**src/rtl/apb_gpio_bank_pkg.sv**
```systemverilog
`default_nettype none
// ============================================================================
// Module   : apb_gpio_bank_pkg
// Brief    : Register indices and APB phase encodings shared by the GPIO bank.
// Revision : 1.0 - initial release
// ============================================================================
package apb_gpio_bank_pkg;

  // Register map (paddr index)
  localparam int unsigned GPIO_DIR    = 0;
  localparam int unsigned GPIO_OUT    = 1;
  localparam int unsigned GPIO_IN     = 2;
  localparam int unsigned GPIO_IEN    = 3;
  localparam int unsigned GPIO_IPOL   = 4;
  localparam int unsigned GPIO_STAT   = 5;
  localparam int unsigned GPIO_OUTSET = 6;
  localparam int unsigned GPIO_OUTCLR = 7;

  // APB phase encodings
  localparam logic [1:0] ST_IDLE   = 2'd0;
  localparam logic [1:0] ST_SETUP  = 2'd1;
  localparam logic [1:0] ST_ACCESS = 2'd2;

endpackage : apb_gpio_bank_pkg
`default_nettype wire

```
**src/rtl/apb_gpio_bank_in_sync.sv**
```systemverilog
`default_nettype none
// ============================================================================
// Module   : apb_gpio_bank_in_sync
// Brief    : Pad input synchronizer plus one history stage; emits the
//            synchronized value and per-bit rising / falling edge strobes.
// Revision : 1.0 - initial release
// ============================================================================
module apb_gpio_bank_in_sync #(
  parameter int DATA_WIDTH  = 8,
  parameter int SYNC_STAGES = 2
) (
  input  logic                  pclk_i,
  input  logic                  presetn_i,
  input  logic [DATA_WIDTH-1:0] gpio_i,
  output logic [DATA_WIDTH-1:0] sync_o,
  output logic [DATA_WIDTH-1:0] rise_o,
  output logic [DATA_WIDTH-1:0] fall_o
);

  logic [DATA_WIDTH-1:0] stage_q [SYNC_STAGES];
  logic [DATA_WIDTH-1:0] hist_q;

  // Shift the pad value through the synchronizer chain, then into the history flop
  always_ff @(posedge pclk_i or negedge presetn_i) begin
    if (!presetn_i) begin
      for (int i = 0; i < SYNC_STAGES; i++) begin
        stage_q[i] <= '0;
      end
      hist_q <= '0;
    end else begin
      stage_q[0] <= gpio_i;
      for (int i = 1; i < SYNC_STAGES; i++) begin
        stage_q[i] <= stage_q[i-1];
      end
      hist_q <= stage_q[SYNC_STAGES-1];
    end
  end

  assign sync_o = stage_q[SYNC_STAGES-1];
  assign rise_o = sync_o & ~hist_q;
  assign fall_o = ~sync_o & hist_q;

endmodule : apb_gpio_bank_in_sync
`default_nettype wire

```
**src/rtl/apb_gpio_bank.sv**
```systemverilog
`default_nettype none
// ============================================================================
// Module   : apb_gpio_bank
// Brief    : Zero-wait-state APB slave for one GPIO bank: direction, output,
//            set/clear, synchronized input and edge-triggered interrupts.
// Revision : 1.0 - initial release
// ============================================================================
module apb_gpio_bank
  import apb_gpio_bank_pkg::*;
#(
  parameter int DATA_WIDTH  = 8,
  parameter int ADDR_WIDTH  = 3,
  parameter int SYNC_STAGES = 2
) (
  input  logic                  pclk,
  input  logic                  presetn,
  input  logic                  psel,
  input  logic                  penable,
  input  logic                  pwrite,
  input  logic [ADDR_WIDTH-1:0] paddr,
  input  logic [DATA_WIDTH-1:0] pwdata,
  output logic [DATA_WIDTH-1:0] prdata,
  output logic                  pready,
  input  logic [DATA_WIDTH-1:0] gpio_in,
  output logic [DATA_WIDTH-1:0] gpio_out,
  output logic [DATA_WIDTH-1:0] gpio_oe,
  output logic                  irq
);

  // state_q records the phase the bus is expected to be in next cycle
  logic [1:0]            state_q, state_d;
  logic [1:0]            w_phase;
  logic                  pready_q, pready_d;
  logic [DATA_WIDTH-1:0] prdata_q, prdata_d;
  logic [DATA_WIDTH-1:0] dir_q, dir_d;
  logic [DATA_WIDTH-1:0] out_q, out_d;
  logic [DATA_WIDTH-1:0] ien_q, ien_d;
  logic [DATA_WIDTH-1:0] ipol_q, ipol_d;
  logic [DATA_WIDTH-1:0] stat_q, stat_d;
  logic                  irq_q, irq_d;
  logic [DATA_WIDTH-1:0] w_rdata, w_clr, w_hit;
  logic [DATA_WIDTH-1:0] w_sync, w_rise, w_fall;
  logic [31:0]           w_addr;

  assign w_addr = 32'(paddr);

  apb_gpio_bank_in_sync #(
    .DATA_WIDTH  (DATA_WIDTH),
    .SYNC_STAGES (SYNC_STAGES)
  ) u_in_sync (
    .pclk_i    (pclk),
    .presetn_i (presetn),
    .gpio_i    (gpio_in),
    .sync_o    (w_sync),
    .rise_o    (w_rise),
    .fall_o    (w_fall)
  );

  // Classify the current bus cycle; an access phase only counts after our own setup
  always_comb begin
    w_phase = ST_IDLE;
    if (psel && !penable) begin
      w_phase = ST_SETUP;
    end else if (psel && penable && (state_q == ST_ACCESS)) begin
      w_phase = ST_ACCESS;
    end
  end

  // Read mux over the current register contents
  always_comb begin
    w_rdata = '0;
    case (w_addr)
      GPIO_DIR:  w_rdata = dir_q;
      GPIO_OUT:  w_rdata = out_q;
      GPIO_IN:   w_rdata = w_sync;
      GPIO_IEN:  w_rdata = ien_q;
      GPIO_IPOL: w_rdata = ipol_q;
      GPIO_STAT: w_rdata = stat_q;
      default:   w_rdata = '0;
    endcase
  end

  // APB handshake: setup arms pready and captures read data for the access cycle
  always_comb begin
    state_d  = ST_IDLE;
    pready_d = 1'b0;
    prdata_d = prdata_q;
    case (w_phase)
      ST_SETUP: begin
        state_d  = ST_ACCESS;
        pready_d = 1'b1;
        if (!pwrite) begin
          prdata_d = w_rdata;
        end
      end
      default: ;
    endcase
  end

  // Register writes commit on the access edge; edge hits are OR'd in after W1C so sets win
  always_comb begin
    dir_d  = dir_q;
    out_d  = out_q;
    ien_d  = ien_q;
    ipol_d = ipol_q;
    w_clr  = '0;
    if ((w_phase == ST_ACCESS) && pwrite) begin
      case (w_addr)
        GPIO_DIR:    dir_d  = pwdata;
        GPIO_OUT:    out_d  = pwdata;
        GPIO_IEN:    ien_d  = pwdata;
        GPIO_IPOL:   ipol_d = pwdata;
        GPIO_STAT:   w_clr  = pwdata;
        GPIO_OUTSET: out_d  = out_q | pwdata;
        GPIO_OUTCLR: out_d  = out_q & ~pwdata;
        default: ;
      endcase
    end
    w_hit  = ((ipol_q & w_fall) | (~ipol_q & w_rise)) & ~dir_q & ien_q;
    stat_d = (stat_q & ~w_clr) | w_hit;
    irq_d  = |(stat_d & ien_d);
  end

  // State and register file update
  always_ff @(posedge pclk or negedge presetn) begin
    if (!presetn) begin
      state_q  <= ST_IDLE;
      pready_q <= 1'b0;
      prdata_q <= '0;
      dir_q    <= '0;
      out_q    <= '0;
      ien_q    <= '0;
      ipol_q   <= '0;
      stat_q   <= '0;
      irq_q    <= 1'b0;
    end else begin
      state_q  <= state_d;
      pready_q <= pready_d;
      prdata_q <= prdata_d;
      dir_q    <= dir_d;
      out_q    <= out_d;
      ien_q    <= ien_d;
      ipol_q   <= ipol_d;
      stat_q   <= stat_d;
      irq_q    <= irq_d;
    end
  end

  // pready is only presented while the master is actually in its access phase
  assign pready   = pready_q & psel & penable;
  assign prdata   = prdata_q;
  assign irq      = irq_q;
  assign gpio_out = out_q;
  assign gpio_oe  = dir_q;

endmodule : apb_gpio_bank
`default_nettype wire

```
**config.mk**
```make
export PLATFORM = ihp-sg13g2
export DESIGN_NAME = apb_gpio_bank
export DESIGN_NICKNAME = d
export VERILOG_FILES = /design/src/rtl/apb_gpio_bank_pkg.sv /design/src/rtl/apb_gpio_bank_in_sync.sv /design/src/rtl/apb_gpio_bank.sv
export SDC_FILE = /design/constraint.sdc
export NUM_CORES = 1
export LEC_CHECK = 0
export ABC_AREA = 1
export BUFFER_PORTS_ARGS = -buffer_cell sg13g2_buf_2
export CAP_MARGIN = 20
export CORE_ASPECT_RATIO = 1.5
export CORE_MARGIN = 20
export CORE_UTILIZATION = 40
export CTS_CLUSTER_DIAMETER = 150
export DETAILED_ROUTE_END_ITERATION = 16
export REMOVE_ABC_BUFFERS = 1
export SYNTH_ARGS = -nofsm -noshare
export SYNTH_HDL_FRONTEND = slang
export SYNTH_SLANG_ARGS = --single-unit
```
**constraint.sdc**
```tcl
create_clock -name pclk -period 3.3 [get_ports pclk]
set_input_delay 0.33 -clock pclk [delete_from_list [all_inputs] [get_ports pclk]]
set_output_delay 0.33 -clock pclk [all_outputs]
set_load 0.005 [all_outputs]
```
==> results.md, run 1 <==
Outcome:
- The run finished, with violations left.
- The final reports fail on max-fanout violations.

Clock network:
- The post-CTS repair timing setup buffer count is 0.
- In this run the number of H-tree levels came out at 4.
- The number of hold buffers added after CTS was 0.
- No sink is reached through more buffers than the 2 on the longest clock path.
- Once the clock tree was built, the resizer swapped 0 gates to a different size.
- TritonCTS built the clock tree.
- For this design, the sink count on the clock tree is 74.
- For the worst-skew pair, the clock arrives at the later sink with an insertion delay of 300 ps.
- The clock slew seen by the registers of the worst setup and hold paths is 30 ps.
- The cell sitting at the root of the clock tree is a buf_8.
- The number of buffers created by CTS is 17.

Global routing:
- The global routing usage on Metal4 is 0.2469%.
- For this run the aggregate overflow at the end of global routing stands at 0.
- The global-route Metal2 utilization is 18.82%.
- Global routing consumed, on the Metal3 layer, 9.653% of the routing resources.
- The first global-routing pass estimated 19180 µm of wire.
- The pin count of the biggest net entering global routing is 17.
- The most used routing layer in global routing is Metal2.
- Across every metal layer, demand over resource in global routing totals 6.893%.
- The number of global-route vias before repair came to 2684.
- The number of antenna violations at the first check in global routing came to 0.

Power:
- Of the total power, the share spent switching nets is 16.85%.
- The internal power is 2.098 mW.
- The total power is 2.524 mW.
- Summed over all cells, the static leakage comes to 476.6 nW.
- The power density normalized to cell area is 353.2 nW/µm².
- The analysis attributes to net switching a power of 0.4251 mW.
- The maximum VDD drop is 0.002308 V.
- Combinational logic burns 6.5% of the power.
- The share of total power dissipated in sequential elements is 52.9%.
- The relative contribution of the clock network to total power is 40.7%.

Yosys:
- The primary flip-flop cell chosen by synthesis mapping is dfrbpq_1.
- The synthesized area is 5804 µm².
- The basic-gate share of the synthesized area counting and, or, nand and nor cells is 16.60%.
- After synthesis, the share of cell area in mux cells is 0%.
- In this run, distinct cell masters in the synthesized netlist total 24.
- The largest area contributor in the synthesized netlist is dfrbpq_1.
- The synthesized netlist devotes 15.03% of its cell area to compound gates.
- For this run, the register share of the synthesized area comes to 62.46%.
- The Yosys warning count is 1.
- The combinational family with the most area after synthesis is simple AND/OR/NAND/NOR gates.
- Sorting the synthesized cells by area gives the leading types as dfrbpq_1 62%, nand2_1 8.3%, o21ai_1 7.5%, inv_1 4.1%, a221oi_1 4.0%.
- The number of synthesized register bits is 74.
- The post-synthesis area per instance is 17.64 µm².
- By count the netlist is led by 74 x dfrbpq_1, 66 x nand2_1, 48 x o21ai_1.
- The most frequent cell after synthesis is dfrbpq_1.
- The fraction of synthesized cell area in xor and xnor cells is 0%.
- Synthesis handed over a netlist of 329 instances.
- The share of synthesized area in the top cell type comes to 62.46%.

Detailed routing:
- The number of remaining DRC errors is 0.
- The total length of routed wires is 12420 µm.
- The final route contains 2717 vias.
- The routed length on Metal3 is 5045 µm.
- The count of routing violations after the opening detailed-route iteration is 199.
- The Metal2 layer wirelength in the final routing is 6709 µm.
- In this run the remaining antenna-violating nets after routing total 0.
- The length of the first detailed-routing pass in iterations is 4.
- The wire length on Metal4 is 665 µm.
- The routed length per placed instance is 29.57 µm.
- Using the TritonRoute via totals, the vias-per-cell ratio works out to 6.469.

Die:
- The total die area is 25950 µm².
- The starting density of the core is 41.27%.
- From bottom edge to top edge, the die measures 187.5 µm.
- In this run the standard cell core region covers 14070 µm².
- The count of standard-cell rows is 38.
- The flow inserted 0 tap cells.
- The floorplan step set the die width to 138.4 µm.
- The number of top-level pins is 50.

Layout:
- The antenna diode instance count is 0.
- The final core utilization is 50.80%.
- The signed area change from the synthesized netlist to the final layout is 23.10%.
- At the end of the flow, the number of nets in the layout was 440.
- The fraction of layout instances using a drive strength above 1 is 18.10%.

Flow run:
- The number of max-cap violations is 0.

Setup path:
- The maximum fanout along the worst path is 8.
- The cell occurring most often along the worst timing path is nand2_1.
- The launch instance of the worst register-to-register path is state_q[1]$_DFF_PN0_.
- The critical path in this run is classified as reg2reg.
- The launching element type of the critical path is a flop.
- STA puts the critical path data arrival time at 1680 ps.
- Traced cell by cell, the critical path runs through nand2_1, nor3_2, buf_1, nand2_2, buf_1, nand2_1, o21ai_1, nand2_1, nand2_1, nor2_1, nand2_1.
- The register-to-register path setup slack is 1800 ps.
- The required arrival time at the worst endpoint is 3480 ps.
- The critical path capture point type is a flop.
- The maximum cell stage delay along the critical path is 240 ps.
- The slowest stage of the critical path belongs to the cell buf_1.
- The most critical setup path has its startpoint at state_q[1]$_DFF_PN0_.

Placement:
- The number of port buffers is 49.
- At the end of routability-driven placement, the weighted congestion stood at 0.5046.
- The worst setup slack before clock tree synthesis is 1602 ps.
- The wire-length estimate of the detail-placed layout is 9534 µm.

Hold path:
- The startpoint identified for the worst hold timing path is gpio_in[3].
- The path type of the worst min-delay path is in2reg.

STA:
- The ratio of final minimum period to clock period is 45.45%.
- Setup violations remaining at the end of the flow were counted as 0.
- Setup repair after global routing left no endpoint under its margin.
- The max-fanout violation count is 1.
- The achievable frequency is 0.6667 GHz.
- The number of endpoints with negative hold slack in the final report was 0.
- After layout, the worst setup slack is 1800 ps.
- The number of max-slew violations in the final report is 0.
- Across the routed clock network, the largest skew measured is 5.344 ps.
- The worst path needs 1500 ps of the cycle, external delays included.
- Adding up every negative setup slack in the final design gives 0 ps.
- The slew at the pin closest to its max-slew limit is 423.2 ps.
- Headroom to the max-slew limit came out at 83.12%.
cell usage in the layout, fill, tap and decap left out, types with 3 or more instances in the layout:
| master | netlist | routed |
|---|---|---|
| and3_1 | 5 | 5 |
| inv_1 | 44 | 50 |
| a21oi_1 | 10 | 10 |
| nand2_2 | 3 | 3 |
| nor3_1 | 6 | 6 |
| buf_1 | 1 | 25 |
| nor2b_1 | 7 | 7 |
| nand3_1 | 10 | 10 |
| dfrbpq_1 | 74 | 74 |
| a22oi_1 | 8 | 8 |
| a221oi_1 | 16 | 16 |
| buf_16 | 0 | 16 |
| nand2_1 | 66 | 66 |
| nor2_1 | 14 | 14 |
| buf_2 | 4 | 49 |
| o21ai_1 | 48 | 48 |
critical path, delay by kind of cell (launching register included):
family                 cells  cell delay (ps)
buffers and inverters      2              430
AND/OR/NAND/NOR            8              720
AO/OA/AOI/OAI              1               70
flip-flops                 1              170
cells by family after synthesis:
| family | after synthesis |
|---|---|
| AOI/OAI and AO/OA | 84 |
| DFF | 74 |
| and+or+nand+nor | 117 |
| buffers and inverters | 54 |
final cells by class:
class	count	area [µm²]
multi-input cells	201	1836
inverters	48	275.8
clock buffers	17	749.3
clock inverters	6	32.66
fillers	813	6920
repair buffers	74	626.0
flip-flops and latches	74	3625
per-layer routing:
metal | share of wire, % | up-vias
Metal1 | - | 1349
Metal4 | 5.4 | 0
Metal3 | 41 | 95
Metal5 | 0 | -
Metal2 | 54 | 1273
stage by stage:
| stage | instances | area [µm²] | hold WS, ps |
|---|---|---|---|
| final | 420 | 7145 | 119.9 |
| after global placement | 397 | 6363 | 184.7 |
| after CTS | 420 | 7145 | 102.9 |
| after floorplan | 323 | 5737 | 183.6 |
| after global routing | 420 | 7145 | 95.19 |
| after detailed placement | 397 | 6363 | 184.2 |
path summary, 6_finish.rpt:
check                                                  end  cells past startpoint
setup / recovery                             irq$_DFF_PN0_                     11
hold / removal             u_in_sync.stage_q[11]$_DFF_PN0_                      1
setup reg to reg                             irq$_DFF_PN0_                     11
hold reg to reg              u_in_sync.sync_o[4]$_DFF_PN0_                      0
max in group asynchronous            ipol_q[7]$_DFFE_PN0P_                      5
min in group asynchronous            ipol_q[4]$_DFFE_PN0P_                      1
state kept, by name, indices dropped and copies added, names as in the netlist, 8 cells and up:
signal and cells:
stat_q 8, gpio_out 8, ien_q 8, gpio_oe 8, u_in_sync.stage_q 8, u_in_sync.hist_q 8, prdata 8, u_in_sync.sync_o 8
ipol_q 8
power groups by stage:
stage / combinational, mW / sequential (mW) / clock, mW
global route: 0.184 / 1.34 / 1.07
detailed placement: 0.164 / 1.34 / 0
CTS: 0.166 / 1.33 / 1.04
global placement: 0.162 / 1.34 / 0
finish: 0.163 / 1.33 / 1.03
floorplan: 0.0701 / 1.33 / 0
Note: power is estimated with default switching activity, not from simulation.
==> inputs of run 2 (changes only) <==
==> constraint.sdc (replaced) <==
create_clock -name pclk -period 1.4 [get_ports pclk]
set_input_delay 0.14 -clock pclk [delete_from_list [all_inputs] [get_ports pclk]]
set_output_delay 0.14 -clock pclk [all_outputs]
set_load 0.005 [all_outputs]
==> results.md, run 2 (same netlist as run 1, synthesis figures left out) <==
Layout:
- Leaving out fill and tap cells, the most frequent cell in the layout is dfrbpq_1.
- The antenna diode instance count is 0 (unchanged).
- The net count of the finished layout was 463 (+5.2%).
- The signed area change from the synthesized netlist to the final layout is 28.07%.
- The fraction of layout instances using a drive strength above 1 came to 19.19% (+1.1 points).
- The number of fillers in the final layout came to 802 (-1.4%).
- In the layout the commonest cells are 74 x dfrbpq_1, 66 x nand2_1, 57 x buf_2.
- The final instance area was 7434 µm² (+4.0%).

Flow run:
- The number of max-cap violations is 0 (unchanged).

Global routing:
- The final global-route overflow total came to 0 (unchanged).
- The pin count of the biggest net entering global routing is 17 (unchanged).
- The number of global-route vias before repair came to 2826 (+5.3%).
- The overall global routing resource usage is 6.851% (-0.042 points).
- The number of antenna violations at the first check in global routing is 0 (unchanged).
- The wire length of the first global-routing pass was 19250 µm (+0.34%).

Detailed routing:
- The total length of routed wires is 12490 µm (+0.55%).
- The routed length on Metal3 is 5051 µm (+0.12%).
- The count of routing violations after the opening detailed-route iteration came to 180 (-9.5%).
- The Metal2 layer wirelength in the final routing is 6713 µm (about the same).
- The length of the first detailed-routing pass in iterations was 4 (unchanged).
- The post-detailed-route via-to-cell ratio is 6.226 (-3.8%).
- The via total after detailed routing is 2758 (+1.5%).
- The wire length on Metal4 is 722 µm (+8.6%).
- The routed length per placed instance came to 28.19 µm (-4.7%).
- The number of remaining DRC errors is 0 (unchanged).
- The remaining antenna violation count is 0 (unchanged).

STA:
- The slew at the pin closest to its max-slew limit is 265.3 ps (-157.9 ps).
- The setup clock skew after layout came to 19.29 ps (+13.95 ps).
- The final count of negative-setup-slack endpoints is 0 (unchanged).
- The number of max-slew violations in the final report is 0 (unchanged).
- The worst-case hold slack was 27.93 ps (-91.94 ps).
- The time the worst path needs with I/O delays and setup is 1272 ps (-227.8 ps).
- The number of endpoints with negative hold slack in the final report is 0 (unchanged).
- The worst slew slack as a fraction of its limit is 89.42% (+6.3 points).
- The max-fanout violation count was 1 (unchanged).
- The ratio of final minimum period to clock period came to 90.86% (+45 points).
- The achievable frequency is 0.7861 GHz (+18%).

Placement:
- The routability congestion estimate is 0.5055 (+0.18%).
- The number of port buffers is 49 (unchanged).
- The standard cell area after detailed placement is 6463 µm² (+1.6%).
- The half-perimeter wire length after placement came to 9505 µm (-0.31%).

Setup path:
- The critical path capture point type is a flop.
- The register-to-register path setup slack is 130 ps (-1670 ps).
- The launch instance of the worst register-to-register path is state_q[1]$_DFF_PN0_.
- The worst setup path is of the reg2reg kind.
- The maximum fanout along the worst path is 8 (unchanged).
- STA classifies the critical path startpoint as a flop.
- The launching element of the worst setup path is state_q[1]$_DFF_PN0_.
- The required arrival time at the worst endpoint is 1580 ps (-1900 ps).
- The critical path arrival came to 1450 ps (-230 ps).

Outcome:
- The flow ran to the end, but the final reports show violations.
- The checks that failed: max-fanout violations.

Hold path:
- The startpoint identified for the worst hold timing path is pwdata[0].
- The path type of the worst min-delay path is in2reg.

Die:
- The well tap count is 0 (unchanged).
- The height of the die is 187.5 µm (unchanged).
- The horizontal die dimension is 138.4 µm (unchanged).
- The number of top-level pins is 50 (unchanged).
- The count of standard-cell rows is 38 (unchanged).
- The total core area came to 14070 µm² (unchanged).
- The total die area is 25950 µm² (unchanged).
- The starting density of the core is 41.27% (unchanged).

Clock network:
- The root buffer cell is buf_8.
- The number of buffers created by CTS is 17 (unchanged).
- The CTS sink count is 74 (unchanged).
- The maximum level of the CTS H-tree is 4 (unchanged).
- The clock tree from TritonCTS is built.
- The clock slew seen by the registers of the worst setup and hold paths is 30 ps (about the same).
- The maximum count of clock buffers along a single path is 2 (unchanged).
- The insertion delay to the later sink of the worst-skew pair is 300 ps (about the same).

Power:
- The total power was 5.969 mW (+140%).
- The power density normalized to cell area was 803.0 nW/µm² (+130%).
- The leakage power summed over all cells is 463.5 nW (-2.7%).
- The maximum VDD drop is 0.006432 V (+180%).
## run 2: layout make-up
| class | instances | area, µm² | area share [%] |
|---|---|---|---|
| Multi-Input combinational cell | 201 | 1836 | 24.70 |
| Clock buffer | 17 | 749.3 | 10.08 |
| Clock inverter | 6 | 32.66 | 0.4393 |
| Sequential cell | 74 | 3625 | 48.77 |
| Timing Repair Buffer | 97 | 914.5 | 12.30 |
| Inverter | 48 | 275.8 | 3.710 |
## run 2: per-stage QoR
step	std cells	utilization [%]	setup WS [ps]	setup TNS (ps)
after CTS	441	52.55	70.73	0
after floorplan	323	-	251.7	0
after global routing	443	52.85	-5.125	-5.125
after detailed placement	409	45.95	36.97	0
after global placement	409	45.95	103.2	0
final	443	52.85	127.9	0
## run 2: path summary, 6_finish.rpt
kind,end,depth (start not counted)
min in group asynchronous,u_in_sync.stage_q[12]$_DFF_PN0_,1
max in group asynchronous,irq$_DFF_PN0_,3
hold reg to reg,u_in_sync.sync_o[1]$_DFF_PN0_,0
setup / recovery,gpio_out[0]$_DFFE_PN0P_,8
hold / removal,gpio_out[0]$_DFFE_PN0P_,3
setup reg to reg,gpio_out[0]$_DFFE_PN0P_,8
## run 2: what timing repair did
item	4_1_cts	5_1_grt
endpoints found under the hold margin	9	1
hold buffers	9	1
setup buffers	0	1
resized for setup	0	1
setup endpoints to repair	0	10
## run 2: per-layer routing
layer	vias up	part of all wire (%)	GRT usage [%]
Metal5	-	0	0
Metal2	1261	54	18.41
Metal1	1404	-	-
Metal4	0	5.8	0.4586
Metal3	93	40	9.653
## run 2: report_power, final
part,internal (mW),switching (mW)
clock,1.72,0.703
sequential,3.06,0.0864
combinational,0.186,0.214
total,4.97,1.00
## run 2: critical path: stages, from the launching register on
cell	delay [ps]
dfrbpq_1	170
nand2_1	70
nor3_2	150
buf_2	170
buf_1	100
o21ai_1	80
buf_1	200
a21oi_1	130
o21ai_1	70
==> inputs of run 3 (changes only) <==
--- a/config.mk
+++ b/config.mk
@@ -5,7 +5,7 @@
 export SDC_FILE = /design/constraint.sdc
 export NUM_CORES = 1
 export LEC_CHECK = 0
-export ABC_AREA = 1
+export ABC_AREA = 0
 export BUFFER_PORTS_ARGS = -buffer_cell sg13g2_buf_2
 export CAP_MARGIN = 20
 export CORE_ASPECT_RATIO = 1.5
==> results.md, run 3 <==
Outcome:
- The flow ran to the end, but the final reports show violations.
- The checks that failed: max-fanout violations.

Yosys:
- The synthesized area was 6091 µm² (+4.9%).
- The number of synthesized register bits is 74 (unchanged).
- The unique cell type count in the Yosys netlist was 27 (+13%).
- The number of cells produced by synthesis came to 306 (-7.0%).
- The sequential-to-total area share from yosys stat is 59.53% (-2.9 points).
- Ranked by instance count, the synthesized netlist is headed by 74 x dfrbpq_1, 37 x a21oi_1, 33 x o21ai_1.
- Among all flip-flop cells after synthesis, the most frequent one is dfrbpq_1.
- After synthesis, the cell types taking the most area are dfrbpq_1 60%, mux2_1 7.7%, a21oi_1 5.5%, o21ai_1 4.9%, a22oi_1 3.9%.
- The post-synthesis area per instance came to 19.91 µm² (+13%).
- The fraction of synthesized cell area taken by the top area cell type was 59.53% (-2.9 points).
- The largest area contributor in the synthesized netlist is dfrbpq_1.
- The Yosys warning count is 1 (unchanged).
- The most frequent cell after synthesis is dfrbpq_1.

Detailed routing:
- The length of the first detailed-routing pass in iterations is 4 (unchanged).
- The total length of routed wires is 12740 µm (+2.0%).
- The remaining antenna violation count is 0 (unchanged).
- The count of routing violations after the opening detailed-route iteration is 109 (-39%).
- The via total after detailed routing was 2779 (+0.76%).
- The number of remaining DRC errors is 0 (unchanged).
- The routed length per placed instance is 30.27 µm (+7.4%).
- The post-detailed-route via-to-cell ratio is 6.601 (+6.0%).

Die:
- The count of standard-cell rows is 39 (+2.6%).
- The starting density of the core was 41.19% (-0.082 points).
- The well tap count is 0 (unchanged).
- The horizontal die dimension is 140.8 µm (+1.7%).
- The total core area was 14790 µm² (+5.1%).
- The number of top-level pins is 50 (unchanged).
- The total die area is 26900 µm² (+3.7%).
- The height of the die is 191.1 µm (+1.9%).

Global routing:
- The final global-route overflow total is 0 (unchanged).
- The number of antenna violations at the first check in global routing came to 0 (unchanged).
- The number of global-route vias before repair is 2832 (+0.21%).
- The global-route Metal2 utilization is 18.66% (+0.25 points).
- The Metal3 usage in global routing is 10.09% (+0.44 points).
- The most used routing layer in global routing is Metal2.
- The global routing usage on Metal4 is 0% (-0.46 points).
- The overall global routing resource usage was 6.926% (+0.075 points).
- The pin count of the biggest net entering global routing was 17 (unchanged).
- The wire length of the first global-routing pass is 19870 µm (+3.3%).

Layout:
- The net count of the finished layout is 441 (-4.8%).
- The combined area of the multi-input logic cells is 2237 µm² (+22%).
- The number of fillers in the final layout is 821 (+2.4%).
- The storage element area came to 3625 µm² (unchanged).
- The signed area change from the synthesized netlist to the final layout is 26.72%.
- The antenna diode instance count is 0 (unchanged).
- The fraction of layout instances using a drive strength above 1 came to 21.38% (+2.2 points).
- Leaving out fill and tap cells, the most frequent cell in the layout is dfrbpq_1.
- In the layout the commonest cells are 74 x dfrbpq_1, 55 x buf_2, 39 x buf_1.

STA:
- The setup clock skew after layout is 6.040 ps (-13.25 ps).
- The slew at the pin closest to its max-slew limit is 286.9 ps (+21.59 ps).
- The time the worst path needs with I/O delays and setup came to 1333 ps (+61.13 ps).
- The final count of negative-setup-slack endpoints came to 0 (unchanged).
- The worst-case hold slack is 83.58 ps (+55.65 ps).
- The achievable frequency is 0.7501 GHz (-4.6%).
- The max-fanout violation count is 1 (unchanged).
- The number of max-slew violations in the final report is 0 (unchanged).
- The worst slew slack as a fraction of its limit is 88.56% (-0.86 points).
- The accumulated negative setup slack was 0 ps (unchanged).
- The number of endpoints with negative hold slack in the final report is 0 (unchanged).
- The ratio of final minimum period to clock period is 95.23% (+4.4 points).

Clock network:
- TritonCTS built the clock tree.
- The number of buffers created by CTS is 17 (unchanged).
- The CTS sink count is 74 (unchanged).
- The root buffer cell is buf_8.
- The insertion delay to the later sink of the worst-skew pair is 300 ps (about the same).
- The maximum count of clock buffers along a single path came to 2 (unchanged).
- The clock slew seen by the registers of the worst setup and hold paths was 30 ps (about the same).
- The maximum level of the CTS H-tree is 4 (unchanged).

Setup path:
- The class of the most critical setup path is in2reg.
- The maximum fanout along the worst path is 5 (-3).
- The launching element type of the critical path is a primary input.
- The required arrival time at the worst endpoint is 1560 ps (-20 ps).
- The critical path capture point type is a flop.
- The critical path arrival is 1490 ps (+40 ps).

Hold path:
- The path class of the tightest hold or removal check is in2async.

Power:
- The internal power is 4.889 mW (-1.5%).
- The part of the power in combinational logic is 6.4% (-0.3 points).
- The leakage power summed over all cells was 495.9 nW (+7.0%).
- The maximum VDD drop was 0.005214 V (-19%).
- The sequential group share of total power is 52.1% (-0.6 points).
- The power density normalized to cell area is 757.7 nW/µm² (-5.6%).
- The relative contribution of the clock network to total power is 41.5% (+0.9 points).
- The proportion of total power due to net switching is 16.39% (-0.42 points).
- The switching power came to 0.9585 mW (-4.5%).

Flow run:
- The number of max-cap violations was 0 (unchanged).

Placement:
- The routability congestion estimate was 0.4948 (-2.1%).
- The half-perimeter wire length after placement was 9545 µm (+0.42%).
- The number of port buffers is 49 (unchanged).
run 3: changes by cell type in the layout (fill, tap and decap cells not counted), moves of 12 or more:
cell,delta
a221oi_1,-12
a22oi_1,+14
a21oi_1,+27
o21ai_1,-15
mux2_1,+26
inv_1,-23
nand2_1,-63
run 3: per-layer routing:
| metal | vias up | wire length, µm | part of all wire (%) |
|---|---|---|---|
| Metal3 | 97 | 5228 | 41 |
| Metal1 | 1392 | - | - |
| Metal5 | - | 15 | 0.12 |
| Metal2 | 1288 | 6753 | 53 |
| Metal4 | 2 | 746 | 5.9 |
run 3: final timing paths:
| check | startpoint | endpoint | slack [ps] | cells after the start |
|---|---|---|---|---|
| setup / recovery | penable | gpio_out[0]$_DFFE_PN0P_ | 70 | 9 |
| hold / removal | presetn | u_in_sync.hist_q[2]$_DFF_PN0_ | 80 | 1 |
| setup reg to reg | state_q[1]$_DFF_PN0_ | gpio_out[0]$_DFFE_PN0P_ | 150 | 7 |
| hold reg to reg | u_in_sync.stage_q[11]$_DFF_PN0_ | u_in_sync.sync_o[3]$_DFF_PN0_ | 190 | 0 |
| max in group asynchronous | presetn | ipol_q[6]$_DFFE_PN0P_ | 810 | 3 |
| min in group pclk | pwdata[7] | gpio_oe[7]$_DFFE_PN0P_ | 90 | 2 |
run 3: layout make-up:
cell class | count | area share (%)
repair buffers | 105 | 12.44
clock buffers | 17 | 9.709
multi-input cells | 198 | 28.98
flip-flops and latches | 74 | 46.97
inverters | 21 | 1.481
clock inverters | 6 | 0.4231
run 3: kinds of logic (layout without fill, tap and decap cells):
logic type / count (synthesis) / count (layout) / synth area share [%]
simple gates: 67 / 67 / 10.84
buf+inv: 34 / 149 / 3.754
compound gates: 97 / 97 / 15.51
flops: 74 / 74 / 59.53
mux: 34 / 34 / 10.37
run 3: worst max-delay path, stage by stage:
cell and delay, ps:
dlygate4sd3_1 340, buf_2 70, and3_2 160, nand2_2 70
buf_1 140, nor4_2 250, buf_2 180, a22oi_1 80
o21ai_1 50
run 3: power groups by stage:
stage               registers [mW]  logic (mW)  clock network (mW)
global route                  3.06       0.418                2.55
CTS                           3.05       0.380                2.46
floorplan                     3.05       0.163                   0
detailed placement            3.07       0.361                   0
finish                        3.05       0.375                2.42
global placement              3.07       0.355                   0
run 3: through the flow:
step	power [mW]	instances	setup WS, ps	instance area (µm²)	util [%]
global placement	3.424	387	118.6	6760	45.71
global route	6.031	421	-35.38	7718	52.19
detailed placement	3.432	387	104.3	6760	45.71
floorplan	3.215	293	83.13	5977	-
finish	5.848	421	66.76	7718	52.19
CTS	5.889	420	78.74	7706	52.10
run 3: what timing repair did:
action / in CTS / in global routing
setup buffers: 0 / 1
hold buffers: 10 / 0
resized for setup: 0 / 1
endpoints found under the setup margin: 0 / 3
hold endpoints to repair: 9 / 0
